### config.mk
export PLATFORM = ihp-sg13g2
export DESIGN_NAME = filter_ctrl
export DESIGN_NICKNAME = d
export VERILOG_FILES = /design/src/rtl/filter_ctrl.sv
export SDC_FILE = /design/constraint.sdc
export NUM_CORES = 1
export LEC_CHECK = 0
export BUFFER_PORTS_ARGS = -buffer_cell sg13g2_buf_2
export CAP_MARGIN = 15
export CELL_PAD_IN_SITES_DETAIL_PLACEMENT = 0
export CELL_PAD_IN_SITES_GLOBAL_PLACEMENT = 1
export CORE_ASPECT_RATIO = 2
export CORE_MARGIN = 24
export CORE_UTILIZATION = 42
export CTS_CLUSTER_SIZE = 5
export DETAILED_ROUTE_END_ITERATION = 8
export GPL_ROUTABILITY_DRIVEN = 0
export HOLD_SLACK_MARGIN = 0.08
export PLACE_DENSITY = 0.8
export REMOVE_ABC_BUFFERS = 1
export SYNTH_ARGS = -nofsm -noshare
export SYNTH_HDL_FRONTEND = slang
export SYNTH_SLANG_ARGS = --single-unit
export TNS_END_PERCENT = 100
### constraint.sdc
create_clock -name clk -period 1.3 [get_ports clk]
set_input_delay 0.13 -clock clk [delete_from_list [all_inputs] [get_ports clk]]
set_output_delay 0.13 -clock clk [all_outputs]
set_load 0.005 [all_outputs]
### src/rtl/filter_ctrl.sv
// filter_ctrl: sequences one pixel pair at a time through a fixed-latency filter core (or bypasses it) and tags output beats with end-of-line/end-of-frame
module filter_ctrl #(
  parameter int N   = 8,
  parameter int W   = 640,
  parameter int H   = 480,
  parameter int LAT = 8
) (
  input  logic           clk,
  input  logic           rst_n,
  input  logic           en,
  input  logic           in_valid,
  output logic           in_ready,
  input  logic [N-1:0]   in_a,
  input  logic [N-1:0]   in_b,
  output logic           flt_act,
  output logic [N-1:0]   flt_a,
  output logic [N-1:0]   flt_b,
  input  logic [2*N-1:0] flt_result,
  input  logic [N-1:0]   flt_ci,
  output logic           out_valid,
  input  logic           out_ready,
  output logic [2*N-1:0] out_data,
  output logic [N-1:0]   out_ci,
  output logic           out_eol,
  output logic           out_eof
);
  localparam int CW = $clog2(LAT + 1);
  localparam int XW = $clog2(W + 1);
  localparam int YW = $clog2(H + 1);
  typedef enum logic [1:0] {IDLE, ISSUE, WAIT, HOLD} state_t;
  state_t state_q, state_d;
  logic [CW-1:0] cnt_q, cnt_d;
  logic [XW-1:0] col_q, col_d;
  logic [YW-1:0] row_q, row_d;
  logic [N-1:0] a_q, a_d, b_q, b_d, ci_q, ci_d;
  logic [2*N-1:0] data_q, data_d;
  logic hs, last_col, last_row;
  always_comb begin
    state_d  = state_q;
    cnt_d    = cnt_q;
    a_d      = a_q;
    b_d      = b_q;
    data_d   = data_q;
    ci_d     = ci_q;
    hs       = state_q == HOLD && out_ready;
    last_col = col_q == XW'(W - 1);
    last_row = row_q == YW'(H - 1);
    col_d    = hs ? (last_col ? '0 : col_q + 1'b1) : col_q;
    row_d    = hs && last_col ? (last_row ? '0 : row_q + 1'b1) : row_q;
    case (state_q)
      IDLE: begin
        if (in_valid && en) begin
          a_d     = in_a;
          b_d     = in_b;
          state_d = ISSUE;
        end else if (in_valid) begin
          data_d  = {{N{1'b0}}, in_a};
          ci_d    = '0;
          state_d = HOLD;
        end
      end
      ISSUE: begin
        cnt_d   = CW'(LAT - 1);
        state_d = WAIT;
      end
      WAIT: begin
        if (cnt_q == '0) begin
          data_d  = flt_result;
          ci_d    = flt_ci;
          state_d = HOLD;
        end else begin
          cnt_d = cnt_q - 1'b1;
        end
      end
      HOLD: state_d = out_ready ? IDLE : HOLD;
      default: state_d = IDLE;
    endcase
  end
  always_ff @(posedge clk or negedge rst_n) begin
    if (!rst_n) begin
      state_q <= IDLE;
      cnt_q   <= '0;
      col_q   <= '0;
      row_q   <= '0;
      a_q     <= '0;
      b_q     <= '0;
      data_q  <= '0;
      ci_q    <= '0;
    end else begin
      state_q <= state_d;
      cnt_q   <= cnt_d;
      col_q   <= col_d;
      row_q   <= row_d;
      a_q     <= a_d;
      b_q     <= b_d;
      data_q  <= data_d;
      ci_q    <= ci_d;
    end
  end
  assign in_ready  = state_q == IDLE;
  assign flt_act   = state_q == ISSUE;
  assign out_valid = state_q == HOLD;
  assign flt_a     = a_q;
  assign flt_b     = b_q;
  assign out_data  = data_q;
  assign out_ci    = ci_q;
  assign out_eol   = out_valid && last_col;
  assign out_eof   = out_valid && last_col && last_row;
endmodule

==> impl_metrics.tcl, run 1 <==
set metrics [dict create \
    antenna_cells 0 \
    dieArea_um2 26400 \
    cts_buffers 17 \
    drt-pass1-iter-count 4 \
    maxCapViolations 0 \
    peakVddDrop_uv 19200 \
    ys_top_cells_by_area "dfrbpq_1 (60%), mux2_1 (12%), o21ai_1 (4.4%)" \
    overflow 0 \
    std_cell_rows 41 \
    nets 471 \
    end_kind "output port" \
    grtUsageTotal_pct 6.45 \
    synth_cells 262 \
    dpl.cell_count 368 \
    start_kind "register" \
    drv_slew 0 \
    r2r_start "col_q[3]" \
    route.detailed.drc 0 \
    worstPathArrival_ps 1120 \
    clkSinkCount 65 \
    ys_seq_area_share_pct 60.0 \
    p_total_mw 8.04 \
    clockPowerShare_pct 32.5 \
    wl_per_cell_um 26.8 \
    grt_max_degree 17 \
    post-route-period-util_pct 96.4 \
    drv_fanout 1 \
    final_cells 439 \
    power_density_nw_per_um2 1050 \
    holdPathStages 3 \
    route.metal4.wl_um 193 \
    wirelength_um 11800 \
    drt-initial-drc-count 101 \
    taps 0 \
    grt_pass1_vias 2570 \
    fin_ws_ps 46.6 \
    cp_max_fo 4 \
    p_sw_mw 1.68 \
    crit_required_ps 1170 \
    p_seq_share_pct 46.9 \
    swShare_pct 20.9 \
    final_util_pct 62.7 \
    ys_warn_count 1 \
    routed-wl-metal3_um 4730 \
    portBuffers 89 \
    cts_max_path_buffers 2 \
    synth_seq_cells 65 \
    areaGrowthSynthToFinish_pct 45.0 \
    fp.coreArea_um2 12300 \
    p_leak_nw 354 \
    path_clk_slew_ps 30 \
    detail-route-antenna-nets 0 \
    max_clock_freq_mhz 798 \
    antenna_found_initial 0 \
    root_buffer "buf_8" \
    status "finished, violations left" \
    ioPinCount 90 \
    yosys.area.top_type "dfrbpq_1" \
    finalSetupViolCount 0 \
    fin_area_um2 7690 \
    place_worst_setup_slack_ps 147 \
    drive_gt1_share_pct 28.5 \
    vias 2403 \
    cp_slowest_cell "dfrbpq_1" \
    p_int_mw 6.36 \
    worst_pin_slew_ps 305 \
    power_frac_comb_pct 20.7 \
    path_cells "nand3_1 > nor2_2 > and4_1 > and2_1 > buf_2" \
    wl_metal2_um 6840 \
    chipHeight_um 207 \
    hold_path_class "primary input to register" \
    grt_pass1_wl_um 17800 \
    skew_ps 5.80 \
    crit_type "register to output port" \
    syn_avg_cell_area_um2 20.2 \
    final.setup.tns_ps 0 \
    hold_end "state_q[0]" \
    r2r_slack_ps 90 \
    place_hpwl_um 8930 \
    post_dp_cell_area_um2 6230 \
    r2r_end "row_q[6]" \
    synth.distinct_cells 26 \
    vias_per_cell 5.47 \
    start_util_pct 43.2 \
    violations "fanout limit" \
    hold_start "in_valid" \
    insertion_delay_ps 300 \
    reg2reg_depth 6 \
    synth_top_cell_area_share_pct 60.0 \
    htree_levels 4 \
    relSlewSlack_pct 87.8 \
    finalHoldViolCount 0 \
    netlist_area_um2 5300 \
    fp.dieW_um 127 \
    fin_hold_ws_ps 100 \
    cts_tree "done" \
    period_minus_slack_ps 1250 \
    critPathMaxStageDelay_ps 220 \
]
[area by class of cell]
type	count	area [um2]
Timing Repair Buffer	156	1660
Clock buffer	17	749
Clock inverter	15	81.6
Inverter	24	131
Multi-Input combinational cell	162	1880
Fill cell	591	4580
Sequential cell	65	3190
[power groups by stage]
stage                     sequential (mW)  clock (mW)  combinational (mW)
final                                3.77        2.61                1.66
after global routing                 3.83        2.75                1.82
after floorplan                      3.77           0               0.787
after detailed placement             3.78           0                1.60
after CTS                            3.77        2.65                1.67
after global placement               3.77           0                1.58
[critical path: cells and delay by family (launching register included)]
family / cells / cell delay (ps)
buffers and inverters: 1 / 80
and+or+nand+nor: 4 / 530
DFF: 1 / 220
[layer usage]
metal	share of wire, %	vias up	global-route usage (%)
Metal1	-	1286	-
Metal4	1.6	0	0.0355
Metal3	40	41	9.19
Metal2	58	1076	17.5
Metal5	0	-	0
[cell usage in the layout, fill, tap and decap left out]
| cell type | netlist | final |
|---|---|---|
| buf_2 | 6 | 93 |
| dfrbpq_1 | 65 | 61 |
| inv_1 | 24 | 39 |
| mux2_1 | 35 | 35 |
| dlygate4sd3_1 | 0 | 34 |
| nand2_1 | 27 | 27 |
| o21ai_1 | 26 | 26 |
| buf_1 | 3 | 25 |
| buf_16 | 0 | 16 |
| xnor2_1 | 11 | 11 |
| nor2_1 | 10 | 9 |
| nand3_1 | 9 | 9 |
| a21oi_1 | 6 | 6 |
| nand4_1 | 5 | 5 |
| and4_1 | 4 | 4 |
| dfrbpq_2 | 0 | 4 |
| and2_1 | 4 | 3 |
| nor2b_1 | 4 | 3 |
| and3_1 | 3 | 3 |
| nor3_1 | 4 | 3 |
| a22oi_1 | 3 | 3 |
| buf_8 | 2 | 3 |
| nor2b_2 | 1 | 2 |
| nand2b_1 | 2 | 2 |
| nor3_2 | 1 | 2 |
| xor2_1 | 2 | 2 |
| or2_1 | 2 | 2 |
| nor4_1 | 2 | 2 |
| buf_4 | 0 | 2 |
| and2_2 | 0 | 1 |
| nor2_2 | 0 | 1 |
| nor4_2 | 1 | 1 |
[worst max path at each step]
| stage | startpoint | endpoint | slack (ps) | depth (start not counted) |
|---|---|---|---|---|
| after floorplan | state_q[0] | out_data[0] | -210 | 4 |
| after global placement | col_q[9] | row_q[8] | 180 | 4 |
| after detailed placement | state_q[1] | out_data[0] | 150 | 4 |
| after CTS | col_q[9] | out_eof | 20 | 5 |
| after global routing | row_q[1] | out_eof | -40 | 5 |
| final | row_q[1] | out_eof | 50 | 5 |
[timing repair]
action	4_1_cts	5_1_grt
endpoints found under the setup margin	2	2
setup buffers	1	4
pin swaps	1	4
resized for setup	3	7
hold buffers	34	0
gates cloned	0	0
endpoints found under the hold margin	38	0
[cells in the mapped netlist]
library cell  instances
or2_1                 2
nand3_1               9
dfrbpq_1             65
mux2_1               35
xnor2_1              11
nor4_1                2
nor4_2                1
nor2b_2               1
and3_1                3
and2_1                4
nor2_1               10
a22oi_1               3
o21ai_1              26
nand4_1               5
nand2_1              27
inv_1                24
nand2b_1              2
and4_1                4
buf_2                 6
buf_1                 3
nor2b_1               4
nor3_2                1
xor2_1                2
nor3_1                4
a21oi_1               6
buf_8                 2
[flip-flops by register name (all words and copies together), names as in the netlist]
name and count:
out_ci 8, out_data 16, state_q 2, flt_a 8, row_q 9, cnt_q 4, flt_b 8, col_q 10
[logic make-up after synthesis]
| family | synth area share [%] |
|---|---|
| flip-flops | 60.0 |
| buffers and inverters | 4.79 |
| XOR/XNOR | 3.56 |
| AND/OR/NAND/NOR | 13.5 |
| AO/OA/AOI/OAI | 6.09 |
| multiplexers | 12.0 |
Note: power is estimated with default switching activity, not from simulation.
==> inputs of run 2 (changes only) <==
--- a/config.mk
+++ b/config.mk
@@ -5,6 +5,7 @@
 export SDC_FILE = /design/constraint.sdc
 export NUM_CORES = 1
 export LEC_CHECK = 0
+export ABC_AREA = 1
 export BUFFER_PORTS_ARGS = -buffer_cell sg13g2_buf_2
 export CAP_MARGIN = 15
 export CELL_PAD_IN_SITES_DETAIL_PLACEMENT = 0
@@ -16,7 +17,7 @@
 export DETAILED_ROUTE_END_ITERATION = 8
 export GPL_ROUTABILITY_DRIVEN = 0
 export HOLD_SLACK_MARGIN = 0.08
-export PLACE_DENSITY = 0.8
+export PLACE_DENSITY = 0.81
 export REMOVE_ABC_BUFFERS = 1
 export SYNTH_ARGS = -nofsm -noshare
 export SYNTH_HDL_FRONTEND = slang
==> impl_metrics.tcl, run 2 <==
set metrics [dict create \
    fin_area_um2 7900 \
    period_minus_slack_ps 1180 \
    start_util_pct 43.0 \
    vias 2633 \
    finalSetupViolCount 0 \
    vias_per_cell 5.27 \
    areaGrowthSynthToFinish_pct 42.5 \
    cts_max_path_buffers 2 \
    fp.coreArea_um2 12900 \
    power_frac_comb_pct 22.7 \
    ys_top_cells_by_area "dfrbpq_1 (57%), nand2_1 (12%), mux2_1 (5.2%)" \
    finalHoldViolCount 0 \
    syn_avg_cell_area_um2 17.3 \
    p_total_mw 8.53 \
    drt-initial-drc-count 200 \
    yosys.area.top_type "dfrbpq_1" \
    htree_levels 4 \
    p_int_mw 6.50 \
    p_seq_share_pct 46.7 \
    synth.most_common_cell "nand2_1" \
    ys.flop_type "dfrbpq_1" \
    insertion_delay_ps 290 \
    path_cells "nand2_1 > nor2b_2 > nand2_2 > nor2_2 > nand2_1 > nor2_1 > buf_2" \
    yosys-top-cells-count "nand2_1 (92), dfrbpq_1 (65), inv_1 (26), nand2_2 (22), nor2_1 (19)" \
    violations "fanout limit" \
    ys_warn_count 1 \
    drt-pass1-iter-count 4 \
    clkSinkCount 65 \
    start_kind "register" \
    cp_max_fo 3 \
    worst_pin_slew_ps 241 \
    fp.dieW_um 129 \
    maxCapViolations 0 \
    antenna_cells 0 \
    crit_top_cell "nand2_1" \
    synth_seq_cells 65 \
    dieArea_um2 27200 \
    power_density_nw_per_um2 1080 \
    register_area_um2 3180 \
    grtUsageTotal_pct 6.47 \
    critPathMaxStageDelay_ps 200 \
    synth_top_cell_area_share_pct 57.4 \
    hold_path_class "primary input to register" \
    skew_ps 4.45 \
    portBuffers 89 \
    wl_per_cell_um 24.4 \
    largest_reg_flops 16 \
    drive_gt1_share_pct 30.6 \
    grt_setup_unrepaired "false" \
    crit_required_ps 1170 \
    drv_slew 0 \
    end_kind "output port" \
    grt_pass1_vias 2753 \
    swShare_pct 23.7 \
    relSlewSlack_pct 90.4 \
    ioPinCount 90 \
    synth.distinct_cells 26 \
    overflow 0 \
    p_leak_nw 376 \
    place_worst_setup_slack_ps 122 \
    chipHeight_um 210 \
    path_clk_slew_ps 30 \
    final_cell_mix "buf_2 (98), nand2_1 (89), dfrbpq_1 (65)" \
    netlist_area_um2 5540 \
    ys_seq_area_share_pct 57.4 \
    peakVddDrop_uv 9690 \
    cp_slowest_cell "dfrbpq_1" \
    fillers 666 \
    post_dp_cell_area_um2 6480 \
    grt_max_degree 17 \
    worstPathArrival_ps 1050 \
    cts_buffers 17 \
    drv_fanout 1 \
    r2r_slack_ps 150 \
    clockPowerShare_pct 30.6 \
    nets 532 \
    synth_cells 320 \
    detail-route-antenna-nets 0 \
    post-route-period-util_pct 91.0 \
    std_cell_rows 42 \
    crit_type "register to output port" \
    status "finished, violations left" \
    multiInputGateArea_um2 2100 \
    fin_hold_ws_ps 107 \
    route.detailed.drc 0 \
    antenna_found_initial 0 \
    root_buffer "buf_8" \
    p_sw_mw 2.02 \
    wirelength_um 12200 \
    cts_tree "done" \
    grt_pass1_wl_um 18700 \
    fin_ws_ps 117 \
    taps 0 \
    mostFrequentLayoutCell "buf_2" \
    place_hpwl_um 9540 \
    max_clock_freq_mhz 846 \
]
==> run 2: changes by cell type after synthesis, sizes merged, moves of 3 or more <==
cell   delta
inv       +3
nand4     +3
nor2     +11
a21oi     +4
a22oi     -3
mux2     -19
and4      -4
and2      -4
o21ai     -9
nor4      -3
xnor2     -7
xor2      +3
nand2    +87
==> run 2: cell type report <==
cell class                      count  area share (%)
Inverter                           27            1.88
Sequential cell                    65            40.3
Clock buffer                       17            9.49
Multi-Input combinational cell    218            26.6
Clock inverter                     15            1.03
Timing Repair Buffer              158            20.7
==> run 2: worst paths after layout <==
check                                start     endpoint  depth (start not counted)
worst max-delay path              col_q[0]      out_eof                          7
worst min-delay path             out_ready   state_q[0]                          3
worst max register to register  state_q[0]     col_q[6]                          7
worst min register to register    cnt_q[3]     cnt_q[3]                          2
max in group asynchronous            rst_n  out_data[8]                          4
min in group asynchronous            rst_n     flt_b[4]                          2
==> run 2: metrics by stage <==
step	TNS [ps]	utilization, %	cells
after floorplan	-10350	-	310
after global placement	0	50.3	433
after detailed placement	0	50.3	433
after CTS	0	61.0	498
after global routing	0	61.3	500
final	0	61.3	500
==> run 2: layer usage <==
layer,share of wire [%],wire length (um),GRT usage (%),up-vias
Metal1,-,-,-,1424
Metal2,56,6850,17.6,1156
Metal3,40,4910,8.88,53
Metal4,3.7,446,0.199,0
Metal5,0,0,0,-
==> run 2: logic make-up after synthesis <==
logic type | after synthesis | share of synthesized area (%)
and+or+nand+nor | 165 | 25.1
buffers and inverters | 37 | 5.17
xor gates and xnor gates | 9 | 2.36
muxes | 16 | 5.24
AOI/OAI and AO/OA | 28 | 4.65
DFF | 65 | 57.4
==> run 2: worst max-delay path, delay by kind of cell (launching register included) <==
| kind | cells | cell delay, ps |
|---|---|---|
| flip-flops | 1 | 200 |
| buffers and inverters | 1 | 90 |
| AND/OR/NAND/NOR | 6 | 480 |
==> run 2: power groups by stage <==
stage	clock network, mW	logic, mW	registers [mW]
final	2.61	1.94	3.98
after global routing	2.73	2.19	4.04
after CTS	2.65	1.96	3.97
after detailed placement	0	1.88	3.99
after global placement	0	1.85	3.98
after floorplan	0	0.938	3.96
==> run 2: repair_timing <==
action,in CTS,in global routing
cloned,0,0
resized for setup,2,6
setup buffers,0,2
hold buffers,33,0
setup endpoints to repair,1,3
endpoints found under the hold margin,35,0
pin swaps,0,1
==> inputs of run 3 (changes only) <==
--- a/config.mk
+++ b/config.mk
@@ -12,13 +12,16 @@
 export CELL_PAD_IN_SITES_GLOBAL_PLACEMENT = 1
 export CORE_ASPECT_RATIO = 2
 export CORE_MARGIN = 24
-export CORE_UTILIZATION = 42
+export CORE_UTILIZATION = 43
+export CTS_BUF_LIST = sg13g2_buf_2
 export CTS_CLUSTER_SIZE = 5
 export DETAILED_ROUTE_END_ITERATION = 8
 export GPL_ROUTABILITY_DRIVEN = 0
 export HOLD_SLACK_MARGIN = 0.08
-export PLACE_DENSITY = 0.81
+export PLACE_DENSITY = 0.83
+export RECOVER_POWER = 100
 export REMOVE_ABC_BUFFERS = 1
+export SLEW_MARGIN = 20
 export SYNTH_ARGS = -nofsm -noshare
 export SYNTH_HDL_FRONTEND = slang
 export SYNTH_SLANG_ARGS = --single-unit
==> impl_metrics.tcl, run 3 (same netlist as run 2, synthesis figures left out) <==
set metrics [dict create \
    cts_max_path_buffers 2 \
    finalSetupViolCount 0 \
    crit_required_ps 1170 \
    final_cell_mix "nand2_1 (87), buf_1 (81), buf_2 (67)" \
    fp.dieW_um 128 \
    drt-initial-drc-count 189 \
    fin_ws_ps 121 \
    place_hpwl_um 9510 \
    antenna_cells 0 \
    final.setup.tns_ps 0 \
    cts_tree "done" \
    htree_levels 4 \
    reg2reg_depth 8 \
    grt_setup_unrepaired "true" \
    holdPathStages 4 \
    route.detailed.drc 0 \
    ioPinCount 90 \
    final_cells 517 \
    dpl.cell_count 431 \
    grt_max_degree 17 \
    grtUsageTotal_pct 6.45 \
    period_minus_slack_ps 1180 \
    drive_gt1_share_pct 22.2 \
    wl_per_cell_um 23.4 \
    post-route-period-util_pct 90.7 \
    status "finished, violations left" \
    areaGrowthSynthToFinish_pct 34.7 \
    end_kind "output port" \
    wirelength_um 12100 \
    cts_buffers 17 \
    hold_start "in_valid" \
    taps 0 \
    max_clock_freq_mhz 848 \
    hold_end "state_q[0]" \
    violations "fanout limit" \
    start_util_pct 44.6 \
    relSlewSlack_pct 90.4 \
    start_kind "register" \
    place_worst_setup_slack_ps 149 \
    insertion_delay_ps 320 \
    drv_fanout 1 \
    peakVddDrop_uv 8170 \
    grt_pass1_wl_um 18500 \
    hold_path_class "primary input to register" \
    antenna_found_initial 0 \
    vias 2687 \
    dieArea_um2 26800 \
    overflow 0 \
    grt_pass1_vias 2750 \
    detail-route-antenna-nets 0 \
    worstPathArrival_ps 1050 \
    crit_type "register to output port" \
    r2r_slack_ps 160 \
    power_density_nw_per_um2 878 \
    fp.coreArea_um2 12400 \
    chipHeight_um 209 \
    drt-pass1-iter-count 4 \
    r2r_start "state_q[0]" \
    largest_reg_flops 16 \
    path_clk_slew_ps 60 \
    finalHoldViolCount 0 \
    drv_slew 0 \
    fin_hold_ws_ps 149 \
    vias_per_cell 5.20 \
    mostFrequentLayoutCell "nand2_1" \
    p_leak_nw 354 \
    worst_pin_slew_ps 240 \
    maxCapViolations 0 \
    skew_ps 8.62 \
    nets 549 \
    portBuffers 89 \
    root_buffer "buf_2" \
    clkSinkCount 65 \
    cp_max_fo 3 \
    std_cell_rows 41 \
    r2r_end "out_data[0]" \
]
## run 3: final cells by class
type | count | area (um2)
fillers | 674 | 4960
repair buffers | 175 | 1770
multi-input cells | 218 | 2110
clock buffers | 17 | 154
clock inverters | 15 | 81.6
inverters | 27 | 149
flip-flops and latches | 65 | 3200
## run 3: metrics by stage
stage / power (mW) / instance area (um2) / utilization [%]
final: 6.55 / 7460 / 60.1
after detailed placement: 5.87 / 6490 / 52.3
after global placement: 5.82 / 6490 / 52.3
after CTS: 6.69 / 7430 / 59.8
after global routing: 6.95 / 7460 / 60.1
after floorplan: 4.90 / 5410 / -
## run 3: timing repair
action / CTS / global route
endpoints found under the setup margin: 2 / 2
hold buffers: 41 / 1
setup buffers: 2 / 10
hold endpoints to repair: 42 / 1
resized for setup: 5 / 13
pin swaps: 2 / 4
## run 3: worst max path at each step
stage	start	end	slack [ps]
after floorplan	state_q[0]	out_ci[4]	-440
after global placement	col_q[3]	row_q[7]	180
after detailed placement	col_q[3]	row_q[7]	150
after CTS	col_q[0]	out_eof	10
after global routing	col_q[6]	out_eof	-10
final	col_q[4]	out_eof	120
## run 3: metal layers
metal | GRT usage [%] | vias up | routed length [um]
Metal1 | - | 1453 | -
Metal2 | 17.2 | 1176 | 6870
Metal3 | 9.33 | 58 | 4890
Metal4 | 0.157 | 0 | 354
Metal5 | 0 | - | 0
## run 3: critical path, stage by stage (launching register included)
cell	delay, ps
dfrbpq_2	200
nand2_2	60
nor2_2	80
nand2_2	90
nor2_2	90
nand2_2	90
nor2_2	50
buf_2	80
## run 3: power by group
part / switching (mW) / internal, mW / total, mW
logic: 0.992 / 0.864 / 1.86
registers: 0.262 / 3.68 / 3.95
clock network: 0.464 / 0.288 / 0.753
